This design was run with a modified .lib file in place of the original IHP SG13G2 PDK's. Gate delays, capacitances and power were changed (see the excerpt below), so these are not the results of the original IHP SG13G2. The PDK's .lef, .gds and wire RC files are unchanged.

<file path="src/rtl/ps2_key_event_queue.sv">
// PS/2 scan-code sequencer: folds E0/F0 prefixes into {ext,brk,code} key events
// and buffers them in a show-ahead FIFO drained by a valid/pop handshake.
module ps2_key_event_queue #(
  parameter int DEPTH      = 8,
  parameter int ADDR_W     = 3,
  parameter int KEEP_BREAK = 0,
  parameter int TIMEOUT    = 1_000_000
) (
  input  logic              Clock_50,
  input  logic              Resetn,
  input  logic [7:0]        PS2_code,
  input  logic              PS2_code_ready,
  input  logic              key_pop,
  input  logic              clear_flags,
  output logic              key_valid,
  output logic [7:0]        key_code,
  output logic              key_ext,
  output logic              key_brk,
  output logic [ADDR_W:0]   key_count,
  output logic              overflow,
  output logic              code_error
);

  localparam int TW = $clog2(TIMEOUT + 1);

  typedef enum logic [1:0] {S_IDLE, S_EXT, S_BRK, S_EXT_BRK} pfx_t;

  typedef struct packed {
    logic       ext;
    logic       brk;
    logic [7:0] code;
  } key_ev_t;

  pfx_t            state;
  logic            rdy_q;
  logic [TW-1:0]   tmo_cnt;
  logic            ev_vld;
  key_ev_t         ev;

  logic new_byte, is_ext, is_brk, err_byte;

  assign new_byte = PS2_code_ready & ~rdy_q;
  assign is_ext   = (state == S_EXT) || (state == S_EXT_BRK);
  assign is_brk   = (state == S_BRK) || (state == S_EXT_BRK);
  assign err_byte = new_byte && ((PS2_code == 8'h00) || (PS2_code == 8'hFF));

  // Prefix tracker; a fresh byte takes priority over the prefix timeout.
  always_ff @(posedge Clock_50 or negedge Resetn) begin
    if (!Resetn) begin
      state   <= S_IDLE;
      rdy_q   <= 1'b0;
      tmo_cnt <= '0;
      ev_vld  <= 1'b0;
      ev      <= '0;
    end else begin
      rdy_q  <= PS2_code_ready;
      ev_vld <= 1'b0;
      if (new_byte) begin
        tmo_cnt <= '0;
        case (PS2_code)
          8'hE0:        state <= is_brk ? S_EXT_BRK : S_EXT;
          8'hF0:        state <= is_ext ? S_EXT_BRK : S_BRK;
          8'h00, 8'hFF: state <= S_IDLE;
          default: begin
            state   <= S_IDLE;
            ev.ext  <= is_ext;
            ev.brk  <= is_brk;
            ev.code <= PS2_code;
            ev_vld  <= (KEEP_BREAK != 0) || !is_brk;
          end
        endcase
      end else if (state == S_IDLE) begin
        tmo_cnt <= '0;
      end else if (tmo_cnt == TW'(TIMEOUT - 1)) begin
        state   <= S_IDLE;
        tmo_cnt <= '0;
      end else begin
        tmo_cnt <= tmo_cnt + 1'b1;
      end
    end
  end

  key_ev_t           mem [DEPTH];
  logic [ADDR_W-1:0] wr_ptr, rd_ptr;
  logic [ADDR_W:0]   count;
  logic              full, do_pop, do_push, drop;

  assign full    = (count == (ADDR_W+1)'(DEPTH));
  assign do_pop  = key_pop && (count != '0);
  // A pop in the same cycle frees the slot, so a full FIFO still accepts.
  assign do_push = ev_vld && (!full || do_pop);
  assign drop    = ev_vld && full && !do_pop;

  always_ff @(posedge Clock_50 or negedge Resetn) begin
    if (!Resetn) begin
      for (int i = 0; i < DEPTH; i++) mem[i] <= '0;
      wr_ptr     <= '0;
      rd_ptr     <= '0;
      count      <= '0;
      overflow   <= 1'b0;
      code_error <= 1'b0;
    end else begin
      if (do_push) begin
        mem[wr_ptr] <= ev;
        wr_ptr      <= wr_ptr + 1'b1;
      end
      if (do_pop) rd_ptr <= rd_ptr + 1'b1;
      case ({do_push, do_pop})
        2'b10:   count <= count + 1'b1;
        2'b01:   count <= count - 1'b1;
        default: count <= count;
      endcase
      if (drop)             overflow <= 1'b1;
      else if (clear_flags) overflow <= 1'b0;
      if (err_byte)         code_error <= 1'b1;
      else if (clear_flags) code_error <= 1'b0;
    end
  end

  assign key_valid = (count != '0);
  assign key_count = count;
  assign key_code  = mem[rd_ptr].code;
  assign key_ext   = mem[rd_ptr].ext;
  assign key_brk   = mem[rd_ptr].brk;

endmodule

</file>
<file path="config.mk">
export PLATFORM = ihp-sg13g2
export DESIGN_NAME = ps2_key_event_queue
export DESIGN_NICKNAME = d
export VERILOG_FILES = /design/src/rtl/ps2_key_event_queue.sv
export SDC_FILE = /design/constraint.sdc
export NUM_CORES = 1
export LEC_CHECK = 0
export BUFFER_PORTS_ARGS = -buffer_cell sg13g2_buf_4
export CORE_UTILIZATION = 60
export DETAILED_ROUTE_END_ITERATION = 16
export LIB_FILES = /design/modified/sg13g2_stdcell_typ_1p20V_25C.lib
export PLACE_DENSITY = 0.81
export SLEW_MARGIN = 25
export SYNTH_ARGS = -nofsm -noshare
export SYNTH_HDL_FRONTEND = slang
export SYNTH_SLANG_ARGS = --single-unit
</file>
<file path="constraint.sdc">
create_clock -name Clock_50 -period 0.9 [get_ports Clock_50]
set_input_delay 0.135 -clock Clock_50 [delete_from_list [all_inputs] [get_ports Clock_50]]
set_output_delay 0.135 -clock Clock_50 [all_outputs]
set_load 0.01 [all_outputs]
</file>
<file path="ihp-sg13g2_excerpts/config.mk">
# Excerpt of ihp-sg13g2/config.mk
# A value set with ?= is a default, which the design's own settings replace.
export DONT_USE_CELLS += \
sg13g2_lgcp_1 \
sg13g2_sighold \
sg13g2_slgcp_1 \
sg13g2_dfrbp_2
export IO_PLACER_V ?= Metal2
export IO_PLACER_H ?= Metal3
export MIN_ROUTING_LAYER    ?= Metal2
export MAX_ROUTING_LAYER    ?= Metal5
</file>
<file path="ihp-sg13g2_excerpts/tech.lef">
# Excerpt of ihp-sg13g2/lef/sg13g2_tech.lef
LAYER Metal2
  TYPE ROUTING ;
  DIRECTION VERTICAL ;
  PITCH 0.48 ;
  WIDTH 0.20 ;
END Metal2
LAYER Metal3
  TYPE ROUTING ;
  DIRECTION HORIZONTAL ;
  PITCH 0.42 ;
  WIDTH 0.20 ;
END Metal3
LAYER Metal4
  TYPE ROUTING ;
  DIRECTION VERTICAL ;
  PITCH 0.48 ;
  WIDTH 0.20 ;
END Metal4
LAYER Metal5
  TYPE ROUTING ;
  DIRECTION HORIZONTAL ;
  PITCH 0.42 ;
  WIDTH 0.20 ;
END Metal5
# Excerpt of ihp-sg13g2/lef/sg13g2_stdcell.lef
SITE CoreSite
  CLASS CORE ;
  SIZE 0.48 BY 3.78 ;
END CoreSite
</file>
<file path="ihp-sg13g2_excerpts/setRC.tcl">
# Excerpt of ihp-sg13g2/setRC.tcl
# kohm/um and pF/um, for estimates until the routed wires are extracted.
set_layer_rc -layer Metal2 -resistance 2.53519E-03 -capacitance 1.69121E-04
set_layer_rc -layer Metal3 -resistance 1.54329E-03 -capacitance 1.82832E-04
set_layer_rc -layer Metal4 -resistance 6.31424E-04 -capacitance 1.66454E-04
set_layer_rc -layer Metal5 -resistance 6.84051E-04 -capacitance 8.57431E-05
set_wire_rc -signal -resistance 2.07259E-03 -capacitance 1.73072E-04
set_wire_rc -clock -resistance 2.48603E-03 -capacitance 1.44812E-04
</file>
<file path="ihp-sg13g2_excerpts/modified/cells.lib">
/* modified .lib (not the original values) */
/* An excerpt, not the whole library; the values are the modified ones that the flow read. Cells:
   for some kinds of gate, the type with the most instances after synthesis of run 1. Some cells of
   the worst setup path after synthesis of run 1 are included. Delay tables are given for some arcs
   of that path, cut to the rows and columns near its slews and loads. Of an arc's conditions, only
   those that set its delay on the path are kept. Further tables are examples, with their first few
   index points only. Everything else is left out. */
/* /design/modified/sg13g2_stdcell_typ_1p20V_25C.lib (modified) */
library (sg13g2_stdcell_typ_1p20V_25C) {
  delay_model : table_lookup;
  capacitive_load_unit (1,pf);
  leakage_power_unit : "1pW";
  time_unit : "1ns";
  voltage_unit : "1V";
  nom_voltage : 1.2;
  power_lut_template (POWER_7x7ds1) {
    variable_1 : input_transition_time;
    variable_2 : total_output_net_capacitance;
  }
  lu_table_template (TIMING_DELAY_7x7ds1) {
    variable_1 : input_net_transition;
    variable_2 : total_output_net_capacitance;
  }
  power_lut_template (passive_POWER_7x1ds1) {
    variable_1 : input_transition_time;
  }
  cell (sg13g2_a21oi_1) {
    area : 9.072;
    cell_leakage_power : 107.608;
    pin (Y) {
      direction : "output";
      function : "!((A1*A2)+B1)";
      timing () {
        related_pin : "A1";
        timing_sense : negative_unate;
        timing_type : combinational;
        cell_rise (TIMING_DELAY_7x7ds1) {
          index_1 ("0.0186, 0.0966, 0.174");
          index_2 ("0.001, 0.0234, 0.039");
          values ( \
            "0.027677, 0.105435, 0.158554", \
            "0.0428622, 0.124586, 0.177955", \
            "0.0511746, 0.140687, 0.194735" \
          );
        }
      }
    }
    pin (A1) {
      direction : "input";
      capacitance : 0.00301392;
    }
    pin (A2) {
      direction : "input";
      capacitance : 0.00304949;
    }
    pin (B1) {
      direction : "input";
      capacitance : 0.00287829;
    }
  }
  cell (sg13g2_and4_1) {
    area : 14.5152;
    cell_leakage_power : 182.291;
    pin (X) {
      direction : "output";
      function : "(A*B*C*D)";
      timing () {
        related_pin : "A";
        timing_sense : positive_unate;
        timing_type : combinational;
        cell_rise (TIMING_DELAY_7x7ds1) {
          index_1 ("0.0186, 0.0966");
          index_2 ("0.001, 0.0234, 0.039");
          values ( \
            "0.0819238, 0.141588, 0.174397", \
            "0.103579, 0.163737, 0.196488" \
          );
        }
      }
    }
    pin (A) {
      direction : "input";
      capacitance : 0.00170623;
    }
    pin (B) {
      direction : "input";
      capacitance : 0.00179697;
    }
    pin (C) {
      direction : "input";
      capacitance : 0.00179366;
    }
    pin (D) {
      direction : "input";
      capacitance : 0.00179939;
    }
  }
  cell (sg13g2_buf_1) {
    area : 7.2576;
    cell_leakage_power : 80.5314;
    pin (X) {
      direction : "output";
      function : "A";
    }
    pin (A) {
      direction : "input";
      capacitance : 0.00156174;
    }
  }
  cell (sg13g2_buf_16) {
    area : 45.36;
    pin (X) {
      direction : "output";
      function : "A";
      timing () {
        related_pin : "A";
        timing_sense : positive_unate;
        timing_type : combinational;
        cell_rise (TIMING_DELAY_7x7ds1) {
          index_1 ("0.0186, 0.0966");
          index_2 ("0.001, 0.3744");
          values ( \
            "0.0408578, 0.0948577", \
            "0.0683353, 0.123206" \
          );
        }
      }
    }
    pin (A) {
      direction : "input";
      capacitance : 0.0117644;
    }
  }
  cell (sg13g2_dfrbpq_1) {
    area : 48.9888;
    cell_leakage_power : 658.566;
    pin (Q) {
      direction : "output";
      function : "IQ";
      timing () {
        related_pin : "CLK";
        timing_sense : non_unate;
        timing_type : rising_edge;
        cell_rise (TIMING_DELAY_7x7ds1) {
          index_1 ("0.0186, 0.0966");
          index_2 ("0.001, 0.0234, 0.039");
          values ( \
            "0.148496, 0.210478, 0.251628", \
            "0.184189, 0.246717, 0.287977" \
          );
        }
      }
    }
    pin (CLK) {
      direction : "input";
      capacitance : 0.00254811;
      internal_power () {
        rise_power (passive_POWER_7x1ds1) {
          index_1 ("0.0186, 0.0966, 0.174");
          values ( \
            "0.010384, 0.0100209, 0.0100457" \
          );
        }
      }
    }
    pin (D) {
      direction : "input";
      capacitance : 0.00130605;
    }
    pin (RESET_B) {
      direction : "input";
      capacitance : 0.00467973;
    }
    ff (IQ,IQN) {
      clear : "RESET_B'";
      clocked_on : "CLK";
      next_state : "D";
    }
  }
  cell (sg13g2_inv_1) {
    area : 5.4432;
    cell_leakage_power : 76.2339;
    pin (Y) {
      direction : "output";
      function : "!(A)";
      timing () {
        related_pin : "A";
        timing_sense : negative_unate;
        timing_type : combinational;
        cell_rise (TIMING_DELAY_7x7ds1) {
          index_1 ("0.0186, 0.0966");
          index_2 ("0.001, 0.0234, 0.039");
          values ( \
            "0.0123388, 0.0509381, 0.0768822", \
            "0.0239, 0.0764274, 0.103405" \
          );
        }
      }
    }
    pin (A) {
      direction : "input";
      capacitance : 0.00215059;
    }
  }
  cell (sg13g2_mux2_1) {
    area : 18.144;
    cell_leakage_power : 364.582;
    pin (X) {
      direction : "output";
      function : "(!S*A0)+(S*A1)";
      timing () {
        related_pin : "S";
        timing_sense : negative_unate;
        timing_type : combinational;
        when : "(A0 * !A1)";
        cell_fall (TIMING_DELAY_7x7ds1) {
          index_1 ("0.0186, 0.0966, 0.174, 0.3294");
          index_2 ("0.001, 0.0234, 0.039");
          values ( \
            "0.099797, 0.147372, 0.173384", \
            "0.123834, 0.171358, 0.197457", \
            "0.139152, 0.18659, 0.212797", \
            "0.161123, 0.208629, 0.234764" \
          );
        }
      }
      internal_power () {
        related_pin : "S";
        rise_power (POWER_7x7ds1) {
          index_1 ("0.0186, 0.0966");
          index_2 ("0.001, 0.0234");
          values ( \
            "0.00925831, 0.00964652", \
            "0.00916514, 0.00953366" \
          );
        }
      }
    }
    pin (A0) {
      direction : "input";
      capacitance : 0.00205761;
    }
    pin (A1) {
      direction : "input";
      capacitance : 0.00213461;
    }
    pin (S) {
      direction : "input";
      capacitance : 0.00373723;
    }
  }
  cell (sg13g2_nand4_1) {
    area : 10.8864;
    cell_leakage_power : 109.886;
    pin (Y) {
      direction : "output";
      function : "!(A*B*C*D)";
      timing () {
        related_pin : "B";
        timing_sense : negative_unate;
        timing_type : combinational;
        cell_fall (TIMING_DELAY_7x7ds1) {
          index_1 ("0.0186, 0.0966");
          index_2 ("0.001, 0.0234, 0.039");
          values ( \
            "0.0569786, 0.199358, 0.297226", \
            "0.0776836, 0.22498, 0.323327" \
          );
        }
      }
    }
    pin (A) {
      direction : "input";
      capacitance : 0.00252651;
    }
    pin (B) {
      direction : "input";
      capacitance : 0.0026491;
    }
    pin (C) {
      direction : "input";
      capacitance : 0.00266558;
    }
    pin (D) {
      direction : "input";
      capacitance : 0.00263942;
    }
  }
  cell (sg13g2_nor2_1) {
    area : 7.2576;
    cell_leakage_power : 121.068;
    pin (Y) {
      direction : "output";
      function : "!(A+B)";
    }
    pin (A) {
      direction : "input";
      capacitance : 0.00307109;
    }
    pin (B) {
      direction : "input";
      capacitance : 0.00294825;
    }
  }
  cell (sg13g2_nor4_2) {
    area : 21.7728;
    pin (Y) {
      direction : "output";
      function : "!(A+B+C+D)";
      timing () {
        related_pin : "B";
        timing_sense : negative_unate;
        timing_type : combinational;
        cell_rise (TIMING_DELAY_7x7ds1) {
          index_1 ("0.0186, 0.0966, 0.174, 0.3294");
          index_2 ("0.001, 0.0468");
          values ( \
            "0.0819295, 0.293531", \
            "0.101464, 0.314089", \
            "0.114179, 0.330439", \
            "0.131697, 0.361443" \
          );
        }
      }
    }
    pin (A) {
      direction : "input";
      capacitance : 0.00581647;
    }
    pin (B) {
      direction : "input";
      capacitance : 0.00577433;
    }
    pin (C) {
      direction : "input";
      capacitance : 0.00572878;
    }
    pin (D) {
      direction : "input";
      capacitance : 0.00558931;
    }
  }
  cell (sg13g2_o21ai_1) {
    area : 9.072;
    cell_leakage_power : 168.431;
    pin (Y) {
      direction : "output";
      function : "!((A1+A2)*B1)";
      timing () {
        related_pin : "A1";
        timing_sense : negative_unate;
        timing_type : combinational;
        cell_rise (TIMING_DELAY_7x7ds1) {
          index_1 ("0.0186, 0.0966, 0.174");
          index_2 ("0.001, 0.0234, 0.039");
          values ( \
            "0.0648363, 0.216918, 0.321054", \
            "0.0924879, 0.248351, 0.352762", \
            "0.110467, 0.275252, 0.380045" \
          );
        }
      }
    }
    pin (A1) {
      direction : "input";
      capacitance : 0.00273096;
    }
    pin (A2) {
      direction : "input";
      capacitance : 0.00270589;
    }
    pin (B1) {
      direction : "input";
      capacitance : 0.0025998;
    }
  }
  cell (sg13g2_or3_1) {
    area : 12.7008;
    cell_leakage_power : 154.842;
    pin (X) {
      direction : "output";
      function : "(A+B+C)";
      timing () {
        related_pin : "A";
        timing_sense : positive_unate;
        timing_type : combinational;
        cell_rise (TIMING_DELAY_7x7ds1) {
          index_1 ("0.0186, 0.0966, 0.174");
          index_2 ("0.001, 0.0234");
          values ( \
            "0.0581008, 0.118977", \
            "0.0948978, 0.156129", \
            "0.119915, 0.182129" \
          );
        }
      }
    }
    pin (A) {
      direction : "input";
      capacitance : 0.00210133;
    }
    pin (B) {
      direction : "input";
      capacitance : 0.00204738;
    }
    pin (C) {
      direction : "input";
      capacitance : 0.00194649;
    }
  }
  cell (sg13g2_xnor2_1) {
    area : 14.5152;
    cell_leakage_power : 212.296;
    pin (Y) {
      direction : "output";
      function : "!(A^B)";
      timing () {
        related_pin : "A";
        timing_sense : non_unate;
        timing_type : combinational;
        cell_rise (TIMING_DELAY_7x7ds1) {
          index_1 ("0.0186, 0.0966");
          index_2 ("0.001, 0.0234, 0.039");
          values ( \
            "0.041341, 0.141675, 0.210024", \
            "0.0622727, 0.166123, 0.234748" \
          );
        }
      }
      internal_power () {
        related_pin : "B";
        rise_power (POWER_7x7ds1) {
          index_1 ("0.0186, 0.0966, 0.174");
          index_2 ("0.001, 0.0234");
          values ( \
            "0.00739783, 0.00736709", \
            "0.00708425, 0.00723086", \
            "0.00708944, 0.00724383" \
          );
        }
      }
    }
    pin (A) {
      direction : "input";
      capacitance : 0.00455365;
    }
    pin (B) {
      direction : "input";
      capacitance : 0.00412153;
    }
  }
}
</file>
(results with the modified .lib)
Cells and area after synthesis of run 1, for the excerpt's cell types
{"lib_cell": "dfrbpq_1", "count": 126, "area_um2": 6172.6}
{"lib_cell": "mux2_1", "count": 106, "area_um2": 1923.3}
{"lib_cell": "buf_1", "count": 23, "area_um2": 166.9}
{"lib_cell": "nor2_1", "count": 17, "area_um2": 123.4}
{"lib_cell": "o21ai_1", "count": 15, "area_um2": 136.1}
{"lib_cell": "inv_1", "count": 15, "area_um2": 81.6}
{"lib_cell": "xnor2_1", "count": 14, "area_um2": 203.2}
{"lib_cell": "nand4_1", "count": 13, "area_um2": 141.5}
{"lib_cell": "a21oi_1", "count": 9, "area_um2": 81.6}
{"lib_cell": "or3_1", "count": 8, "area_um2": 101.6}
{"lib_cell": "and4_1", "count": 4, "area_um2": 58.1}
{"lib_cell": "buf_16", "count": 3, "area_um2": 136.1}
{"lib_cell": "nor4_2", "count": 3, "area_um2": 65.3}
{"lib_cell": "types not in the excerpt (17)", "count": 110, "area_um2": 1734.5}
{"lib_cell": "all cells", "count": 466, "area_um2": 11125.8}

Cell delays on the worst setup path before layout of run 1
No wires, ideal clock.
{"block": "synth_path_start", "path_kind": "reg2reg", "launch_clock_arrival_ns": 0.0000}
{"lib_cell": "dfrbpq_1", "arc": "CLK->Q", "edges": "rise->rise", "input_slew_ns": 0.0000, "fanout": 1, "load_cap_pF": 0.0120, "cell_delay_ns": 0.1702, "out_arrival_ns": 0.1702}
{"lib_cell": "buf_16", "arc": "A->X", "edges": "rise->rise", "input_slew_ns": 0.0563, "fanout": 5, "load_cap_pF": 0.0158, "cell_delay_ns": 0.0563, "out_arrival_ns": 0.2265}
{"lib_cell": "nand4_1", "arc": "B->Y", "edges": "rise->fall", "input_slew_ns": 0.0144, "fanout": 3, "load_cap_pF": 0.0107, "cell_delay_ns": 0.1174, "out_arrival_ns": 0.3440}
{"lib_cell": "nor4_2", "arc": "B->Y", "edges": "fall->rise", "input_slew_ns": 0.1228, "fanout": 3, "load_cap_pF": 0.0117, "cell_delay_ns": 0.1556, "out_arrival_ns": 0.4996}
{"lib_cell": "mux2_1", "arc": "S->X", "edges": "rise->fall", "input_slew_ns": 0.1255, "fanout": 1, "load_cap_pF": 0.0030, "cell_delay_ns": 0.1338, "out_arrival_ns": 0.6334}
{"lib_cell": "nor4_1", "arc": "C->Y", "edges": "fall->rise", "input_slew_ns": 0.0253, "fanout": 1, "load_cap_pF": 0.0013, "cell_delay_ns": 0.0795, "out_arrival_ns": 0.7129}
{"block": "synth_capture", "arrival_ns": 0.7129, "required_ns": 0.7755, "path_slack_ns": 0.0626}

(results with the modified .lib)
==> impl_metrics.yaml, run 1 <==
detailed_routing:
  drc: 0
  via_per_inst: 6.676
  dr.pass1.iters: 4
  wire_per_inst_microns: 30.73
  num_vias: 4106
  totalWireLength_microns: 18900
  ant_nets: 0
  drt_iter0_drc: 199
power_and_ir_drop:
  power.leakage_uw: 0.5051
  total_power_uw: 20130
  p_per_area_nw_per_um2: 1558
  ir_worst_vdd_v: 0.01112
yosys:
  synth_simple_gate_area_frac: 0.08676
  synth_flop_cell: "dfrbpq_1"
  synthXorXnorAreaFrac: 0.02348
  syn-cell-area_sq_um: 11130
  synthCells: 466
  ys_seq_area_frac: 0.5548
  ys_types: 30
  ys_seq_elements: 126
  yosys_warnings: 1
  synth-compound-area-share: 0.02625
  syn_nets: 479
  syn-mean-instance-area_sq_um: 23.88
  muxShareOfSynthArea: 0.2414
  synth_comb_area_leader: "multiplexers"
grt:
  grt_remaining_overflow: 0
  grt_max_degree: 17
  antenna_found_initial: 0
  grt_pass1_wl_microns: 29150
  grt_pass1_vias: 4307
  grt_usage: 0.08754
run_status:
  violations: "fanout limit, setup timing"
  status: "finished with violations"
critical_path:
  crit_slowest_cell: "dfrbpq_2"
  arrival_ns: 0.86
  regToRegSetupSlack_ns: -0.02
  crit_chain: "buf_8, mux4_1, mux2_2, buf_8"
  worstSetupStartpointType: "flop"
  worst_path_most_repeated_cell: "buf_8"
  path_class: "flop to output pin"
  crit_fanout: 7
  critPathCaptureType: "output pin"
  crit_required_ns: 0.76
  max_stage_delay_ns: 0.20
finish:
  antenna_cells: 0
  stdcell_area_sq_um: 12920
  final_cell_mix: "124 x dfrbpq_1, 105 x mux2_1, 86 x buf_1"
  final_common_cell: "dfrbpq_1"
  nNetsFinal: 628
  areaGrowthSynthToFinish_pct: 16.15
  final_cells: 615
  drive_gt1_frac: 0.2146
sta:
  worstMarginPinSlew_ns: 0.2073
  setup_viol: 21
  fmax_mhz: 1000
  slew_violations: 0
  fin_crit_sh: 1.111
  hold_viol_final: 0
  slew_headroom: 0.9173
  rsz0062_at_grt: "yes"
  whs_ns: 0.02269
  fin_crit_ns: 0.9999
  setup_slack_ns: -0.09989
  drv_fanout: 1
  fin_worst_skew_ns: 0.008424
job:
  drv_cap: 0
floorplanning:
  fp-row-count: 35
  die_y_microns: 171.2
  ios: 30
  start_util: 0.6191
  tap_cells: 0
  coreArea_sq_um: 17970
  die_area_sq_um: 29300
  die_x_microns: 171.2
clock_network:
  root_buffer: "buf_4"
  htree_levels: 5
  clk_latency_ns: 0.26
  cts_tree: "done"
  clkSinkCount: 126
  numCtsBuffers: 49
  path_clk_slew_ns: 0.02
  clockBufferDepth: 3
placement:
  hpwl_microns: 12780
  gp_congestion: 0.4733
  io_buffers: 29
  dp_cells: 542
  placed_cell_area_sq_um: 11650
hold_path:
  holdCritPathClass: "input pin to flop"
[stage by stage]
| stage | setup slack (ns) | setup TNS [ns] | utilization |
|---|---|---|---|
| 2_1_floorplan | 0.06263 | 0 | - |
| 4_1_cts | -0.1083 | -0.9477 | 0.7045 |
| 5_1_grt | -0.1427 | -2.036 | 0.7190 |
| 6_report | -0.09989 | -0.9240 | 0.7190 |
| 3_3_place_gp | -0.05525 | -0.7017 | 0.6481 |
| 3_5_place_dp | -0.09098 | -1.587 | 0.6481 |
[final timing paths]
path,from,cells past startpoint,to
min reg2reg,mem[2],1,mem[2]
max in group asynchronous,Resetn,3,ev[3]
max,rd_ptr[0],4,key_code[5]
max reg2reg,key_count[0],7,mem[26]
min,clear_flags,3,overflow
min in group asynchronous,Resetn,2,rd_ptr[2]
[where the power goes]
part	switching, uW	internal (uW)	total, uW
clock network	1460	3830	5290
logic	1600	3510	5110
registers	528	9200	9730
[logic make-up (layout without fill, tap and decap cells)]
| family | count (synthesis) | after routing |
|---|---|---|
| xor+xnor | 18 | 18 |
| flops | 126 | 126 |
| mux | 126 | 126 |
| simple gates | 96 | 96 |
| compound gates | 30 | 30 |
| buf+inv | 70 | 219 |
[cells in the mapped netlist (all sizes together), types with 9 or more instances]
library cell | n | area, sq um
nand3 | 9 | 81.65
dfrbpq | 126 | 6173
nand4 | 13 | 141.5
mux2 | 106 | 1923
o21ai | 15 | 136.1
nor2 | 17 | 123.4
xnor2 | 14 | 203.2
buf | 55 | 667.7
a21oi | 10 | 96.16
inv | 15 | 81.65
nand2 | 10 | 72.58
mux4 | 20 | 762.0
nor4 | 14 | 185.1
[sequential cells by signal, summed over array words and instances (netlist names)]
name / cells
rd_ptr: 3
wr_ptr: 3
state: 2
tmo_cnt: 20
ev: 10
rdy_q: 1
overflow: 1
ev_vld: 1
mem: 80
key_count: 4
code_error: 1
[critical path: cells and delay by family, from the launching register on]
| family | cells | cell delay (ns) |
|---|---|---|
| DFF | 1 | 0.20 |
| muxes | 2 | 0.27 |
| buffers and inverters | 2 | 0.14 |
[what timing repair did]
item                                    in CTS  in global routing
resized for setup                           13                 25
endpoints found under the setup margin      37                 69
pin swaps                                    3                 11
endpoints found under the hold margin        1                  2
setup buffers                                5                 14
hold buffers                                 1                  2
[per-layer routing]
metal,vias to the layer above,routed length (microns),share of wire,GRT usage
Metal5,-,0,0,0
Metal2,1946,10460,0.55,0.2217
Metal4,0,393,0.021,0.001398
Metal3,67,8050,0.43,0.1361
Metal1,2093,-,-,-
[area by class of cell]
type	count	area (sq um)
clock buffer	51	885.4
fill	716	5049
inverter	15	81.65
multi-input combinational	270	4278
sequential	126	6176
timing repair buffer	153	1501
(Power assumes the default switching activity.)
==> run 2, diff against run 1 <==
--- a/config.mk
+++ b/config.mk
@@ -5,11 +5,13 @@
 export SDC_FILE = /design/constraint.sdc
 export NUM_CORES = 1
 export LEC_CHECK = 0
+export ABC_AREA = 1
 export BUFFER_PORTS_ARGS = -buffer_cell sg13g2_buf_4
 export CORE_UTILIZATION = 60
+export CTS_CLUSTER_SIZE = 7
 export DETAILED_ROUTE_END_ITERATION = 16
 export LIB_FILES = /design/modified/sg13g2_stdcell_typ_1p20V_25C.lib
-export PLACE_DENSITY = 0.81
+export PLACE_DENSITY = 0.82
 export SLEW_MARGIN = 25
 export SYNTH_ARGS = -nofsm -noshare
 export SYNTH_HDL_FRONTEND = slang
(results with the modified .lib)
==> impl_metrics.yaml, run 2 <==
floorplanning:
  die_x_microns: 166.8
  die_area_sq_um: 27810
  die_y_microns: 166.8
  tap_cells: 0
  coreArea_sq_um: 16840
  fp-row-count: 34
  ios: 30
  start_util: 0.6185
detailed_routing:
  wl_metal3_microns: 8316
  dr.pass1.iters: 5
  totalWireLength_microns: 22140
  via_per_inst: 6.744
  drt_iter0_drc: 472
  ant_nets: 0
  wl_metal2_microns: 11680
  wl_metal4_microns: 2120
  num_vias: 5456
  drc: 0
  wire_per_inst_microns: 27.37
finish:
  multiInputGateArea_sq_um: 3739
  regArea_sq_um: 6182
  fill_cells: 626
  final_common_cell: "dfrbpq_1"
  nNetsFinal: 821
  largest_register_ffs: 80
  drive_gt1_frac: 0.2077
  areaGrowthSynthToFinish_pct: 24.33
  final_cell_mix: "121 x dfrbpq_1, 91 x buf_1, 80 x nor2_1"
  antenna_cells: 0
  final_cells: 809
  largest-register: "mem"
  reg.largest.list: "mem: 80 flops, tmo_cnt: 20 flops, ev: 10 flops"
  stdcell_area_sq_um: 12950
power_and_ir_drop:
  power.leakage_uw: 0.4064
  switching_share: 0.2296
  p_per_area_nw_per_um2: 1676
  ir_worst_vdd_v: 0.05746
  power_frac_comb: 0.273
  pwr-share-clk: 0.245
  p_int_uw: 16720
  seqPwrFrac: 0.482
  p_sw_uw: 4983
critical_path:
  max_stage_delay_ns: 0.16
  crit_family: "simple AND/OR/NAND/NOR gates"
  crit_buf_inv: 1
  crit_fanout: 3
  crit_chain: "nand3_1, nor3_2, nand4_1, buf_2, nor3_2, nand3_1, nor2_2, nand3_1, nor3_2, nand3_1, a21oi_1"
  arrival_ns: 1.34
  worst_path_most_repeated_cell: "nand3_1"
  critPathCaptureType: "flop"
  crit_required_ns: 1.06
  worstSetupStartpointType: "flop"
  path_class: "flop to flop"
  ff2ff_path_depth: 11
  cp.depth: 11
  crit_slowest_cell: "dfrbpq_1"
yosys:
  synth_top_area_cell: "dfrbpq_1"
  ys_types: 23
  synth_top_area_frac: 0.5926
  syn-mean-instance-area_sq_um: 16.56
  synth.most_common_cell: "dfrbpq_1"
  syn-cell-area_sq_um: 10420
  synth.area.top_cells: "dfrbpq_1 59%, a21oi_1 7.1%, nor2_1 5.9%, nand2_1 4.9%, o21ai_1 4.7%"
  yosys_warnings: 1
  synthCells: 629
  ys_seq_elements: 126
  synth_flop_cell: "dfrbpq_1"
  synth_common_cells: "126 x dfrbpq_1, 85 x nor2_1, 82 x a21oi_1"
  ys_seq_area_frac: 0.5926
  syn_nets: 642
grt:
  grt_usage: 0.1048
  antenna_found_initial: 0
  grt_remaining_overflow: 0
  grt_pass1_wl_microns: 33940
  grt_max_degree: 17
  grt_pass1_vias: 5114
hold_path:
  holdPathStages: 3
  holdCritPathClass: "input pin to flop"
sta:
  drv_fanout: 1
  fin_setup_tns_ns: -2.656
  hold_viol_final: 0
  fin_crit_ns: 1.185
  setup_viol: 20
  fin_crit_sh: 1.317
  slew_headroom: 0.9168
  whs_ns: 0.01906
  slew_violations: 0
  worstMarginPinSlew_ns: 0.2085
  fin_worst_skew_ns: 0.01149
  fmax_mhz: 843.9
  rsz0062_at_grt: "yes"
  setup_slack_ns: -0.2850
clock_network:
  cts_tree: "done"
  clk_latency_ns: 0.27
  numCtsBuffers: 49
  path_clk_slew_ns: 0.03
  clockBufferDepth: 3
  clkSinkCount: 126
  htree_levels: 5
  root_buffer: "buf_4"
placement:
  gp_congestion: 0.4690
  hpwl_microns: 14500
  io_buffers: 29
  placed_cell_area_sq_um: 11410
  dp_cells: 731
run_status:
  violations: "fanout limit, setup timing"
  status: "finished with violations"
job:
  drv_cap: 0
==> run 2: cell types whose count changed after synthesis, moves of 39 or more <==
cell,previous run,this run
mux2_1,106,4
a21oi_1,9,82
nor2_1,17,85
nand2_1,10,71
inv_1,15,70
o21ai_1,15,54
==> run 2: path summary, 6_finish.rpt <==
| path | from | end | slack, ns |
|---|---|---|---|
| min in group asynchronous | Resetn | rd_ptr[1] | 0.18 |
| worst max-delay path | tmo_cnt[2] | tmo_cnt[19] | -0.28 |
| max in group asynchronous | Resetn | mem[60] | 0.49 |
| worst min-delay path | PS2_code[6] | ev[6] | 0.02 |
| worst min register to register | mem[78] | mem[78] | 0.24 |
| worst max register to register | tmo_cnt[2] | tmo_cnt[19] | -0.28 |
==> run 2: logic make-up (layout without fill, tap and decap cells) <==
| group | Yosys count | after routing | share of synthesized area |
|---|---|---|---|
| muxes | 4 | 4 | 0.006968 |
| DFF | 126 | 126 | 0.5926 |
| and+or+nand+nor | 215 | 215 | 0.1658 |
| xor gates and xnor gates | 11 | 11 | 0.01533 |
| AOI/OAI and AO/OA | 168 | 168 | 0.1583 |
| buffers and inverters | 105 | 285 | 0.06097 |
==> run 2: layout make-up <==
cell class	count	area share
Clock buffer	52	0.06893
Inverter	70	0.03138
Multi-Input combinational cell	398	0.2887
Sequential cell	126	0.4773
Timing Repair Buffer	163	0.1337
==> run 2: power groups by stage <==
| stage | Sequential [uW] | Combinational (uW) | Clock (uW) |
|---|---|---|---|
| 2_1_floorplan | 10100 | 2740 | 0 |
| 3_3_place_gp | 10300 | 4500 | 0 |
| 3_5_place_dp | 10400 | 4680 | 0 |
| 4_1_cts | 10400 | 5180 | 5290 |
| 5_1_grt | 10600 | 6420 | 5590 |
| 6_report | 10500 | 5930 | 5320 |
==> run 2: what timing repair did <==
item / CTS / global route
endpoints found under the setup margin: 19 / 86
resized for setup: 39 / 47
pin swaps: 12 / 22
hold buffers: 2 / 2
setup buffers: 15 / 17
endpoints found under the hold margin: 2 / 2
cloned: 0 / 0
==> run 2: through the flow <==
stage                     setup WS, ns  power [uW]  utilization
after floorplan                -0.2396       12870            -
after global placement         -0.1267       14830       0.6777
after detailed placement       -0.2044       15070       0.6777
after CTS                      -0.1836       20850       0.7493
after global routing           -0.3615       22590       0.7690
final                          -0.2850       21700       0.7690
==> run 2: routing by layer <==
metal,part of all wire,GRT usage
Metal2,0.53,0.2933
Metal3,0.38,0.1387
Metal4,0.096,0.007177
Metal5,0.00099,0
==> run 2: tightest hold or removal path, cell delays in order <==
cell	delay [ns]
buf_4	0.05
nor2_1	0.05
a21oi_1	0.02
==> run 3, diff against run 2 <==
--- a/config.mk
+++ b/config.mk
@@ -11,7 +11,7 @@
 export CTS_CLUSTER_SIZE = 7
 export DETAILED_ROUTE_END_ITERATION = 16
 export LIB_FILES = /design/modified/sg13g2_stdcell_typ_1p20V_25C.lib
-export PLACE_DENSITY = 0.82
+export PLACE_DENSITY = 0.92
 export SLEW_MARGIN = 25
 export SYNTH_ARGS = -nofsm -noshare
 export SYNTH_HDL_FRONTEND = slang
(results with the modified .lib)
==> impl_metrics.yaml, run 3 (synthesis gave the netlist of run 2 again) <==
run_status:
  status: "finished with violations"
  violations: "fanout limit, setup timing"
power_and_ir_drop:
  power.leakage_uw: 0.3801
  ir_worst_vdd_v: 0.01928
  p_per_area_nw_per_um2: 1744
placement:
  io_buffers: 29
  place_ws_ns: -0.1970
  gp_congestion: 0.4672
  placed_cell_area_sq_um: 11410
  dp_cells: 731
  hpwl_microns: 15270
detailed_routing:
  drc: 0
  dr.pass1.iters: 5
  drt_iter0_drc: 916
  wire_per_inst_microns: 36.15
  num_vias: 6370
  totalWireLength_microns: 30590
  ant_nets: 0
  via_per_inst: 7.530
finish:
  nNetsFinal: 858
  largest-register: "mem"
  largest_register_ffs: 80
  antenna_cells: 0
  final_cell_mix: "119 x dfrbpq_1, 110 x buf_1, 76 x a21oi_1"
  final_cells: 846
  reg.largest.list: "mem: 80 flops, tmo_cnt: 20 flops, ev: 10 flops"
  fill_cells: 521
  areaGrowthSynthToFinish_pct: 31.02
  regArea_sq_um: 6185
  multiInputGateArea_sq_um: 3769
  final_common_cell: "dfrbpq_1"
  stdcell_area_sq_um: 13650
  drive_gt1_frac: 0.2317
critical_path:
  crit_fanout: 7
  crit_required_ns: 0.76
  critPathCaptureType: "output pin"
  path_class: "flop to output pin"
  max_stage_delay_ns: 0.23
  worstSetupStartpoint: "rd_ptr[0]"
  r2r-start: "tmo_cnt[1]"
  crit_end: "key_ext"
  arrival_ns: 1.01
  crit_slowest_cell: "dfrbpq_2"
  crit_family: "buffers and inverters"
  ff2ff_path_depth: 11
  worstSetupStartpointType: "flop"
  crit_buf_inv: 4
  crit_chain: "buf_1, nand2_2, inv_4, buf_8, a221oi_1, o21ai_1, buf_4"
  regToRegSetupSlack_ns: -0.22
  cp.depth: 7
  r2r_end: "tmo_cnt[19]"
floorplanning:
  start_util: 0.6185
  ios: 30
  coreArea_sq_um: 16840
  fp-row-count: 34
  die_x_microns: 166.8
  tap_cells: 0
  die_area_sq_um: 27810
  die_y_microns: 166.8
sta:
  drv_fanout: 1
  fin_crit_ns: 1.149
  fmax_mhz: 870.4
  setup_viol: 31
  fin_setup_tns_ns: -3.544
  rsz0062_at_grt: "yes"
  setup_slack_ns: -0.2489
  fin_worst_skew_ns: 0.01423
  fin_crit_sh: 1.277
  hold_viol_final: 0
  slew_headroom: 0.9184
  slew_violations: 0
  worstMarginPinSlew_ns: 0.2047
clock_network:
  numCtsBuffers: 49
  cts_tree: "done"
  path_clk_slew_ns: 0.03
  clkSinkCount: 126
  clockBufferDepth: 3
  htree_levels: 5
  root_buffer: "buf_4"
  clk_latency_ns: 0.28
grt:
  antenna_found_initial: 0
  grt_pass1_vias: 5613
  grt_usage: 0.1245
  grt_pass1_wl_microns: 39550
  grt_max_degree: 17
  grt_remaining_overflow: 0
hold_path:
  holdCritPathClass: "input pin to flop"
job:
  drv_cap: 0
## run 3: changes by cell type in the layout (fill, tap and decap cells not counted), moves of 3 or more
cell     change
a21oi_1      +4
a21oi_2      -4
buf_1       +19
buf_16       +3
buf_4        -3
buf_8       +18
inv_4        +3
nand2_1      -3
nand2_2      +3
nor2_1       -8
nor2_2       +8
## run 3: per-stage QoR
| stage | power (uW) | hold WS (ns) | utilization |
|---|---|---|---|
| floorplan | 12870 | 0.1656 | - |
| global placement | 14820 | 0.2116 | 0.6774 |
| detailed placement | 15200 | 0.2121 | 0.6774 |
| CTS | 21540 | 0.0002670 | 0.7628 |
| global route | 24480 | 0.01012 | 0.8104 |
| finish | 23800 | 0.02463 | 0.8104 |
## run 3: layout make-up
class	instances	area share
repair buffers	200	0.1754
flip-flops and latches	126	0.4532
clock buffers	52	0.06541
inverters	70	0.02991
multi-input cells	398	0.2761
## run 3: worst reg2reg max path, stage delays in order (launching register included)
cell and delay, ns:
dfrbpq_1 0.17, nand3_1 0.09, nor3_2 0.07, nand4_1 0.06
buf_2 0.07, nor3_2 0.06, nand3_1 0.11, nor2_2 0.06
nand3_1 0.10, nor3_2 0.11, nand3_1 0.08, a21oi_1 0.04
## run 3: what timing repair did
item	CTS	global route
hold buffers	4	1
endpoints found under the setup margin	53	95
gates resized for setup	56	92
setup buffers	26	52
pin swaps	25	30
hold endpoints to repair	4	1
## run 3: report_power, final
| part | total (uW) | internal [uW] | switching (uW) |
|---|---|---|---|
| Combinational | 7620 | 4050 | 3570 |
| Clock | 5500 | 3860 | 1640 |
| Sequential | 10700 | 9690 | 986 |
## run 3: per-layer routing
layer | GRT usage | routed length (microns) | up-vias
Metal1 | - | - | 2634
Metal2 | 0.3402 | 13510 | 2952
Metal3 | 0.1570 | 11040 | 746
Metal4 | 0.02675 | 5770 | 38
Metal5 | 0 | 265 | -
## run 3: how the worst min path moves through the flow
| stage | from | end | cells after the start | slack, ns |
|---|---|---|---|---|
| after floorplan | PS2_code_ready | rdy_q | 0 | 0.17 |
| after global placement | PS2_code_ready | rdy_q | 1 | 0.21 |
| after detailed placement | PS2_code_ready | rdy_q | 1 | 0.21 |
| after CTS | clear_flags | overflow | 2 | 0.0003 |
| after global routing | key_pop | rd_ptr[0] | 4 | 0.01 |
| final | PS2_code[7] | ev[7] | 3 | 0.02 |
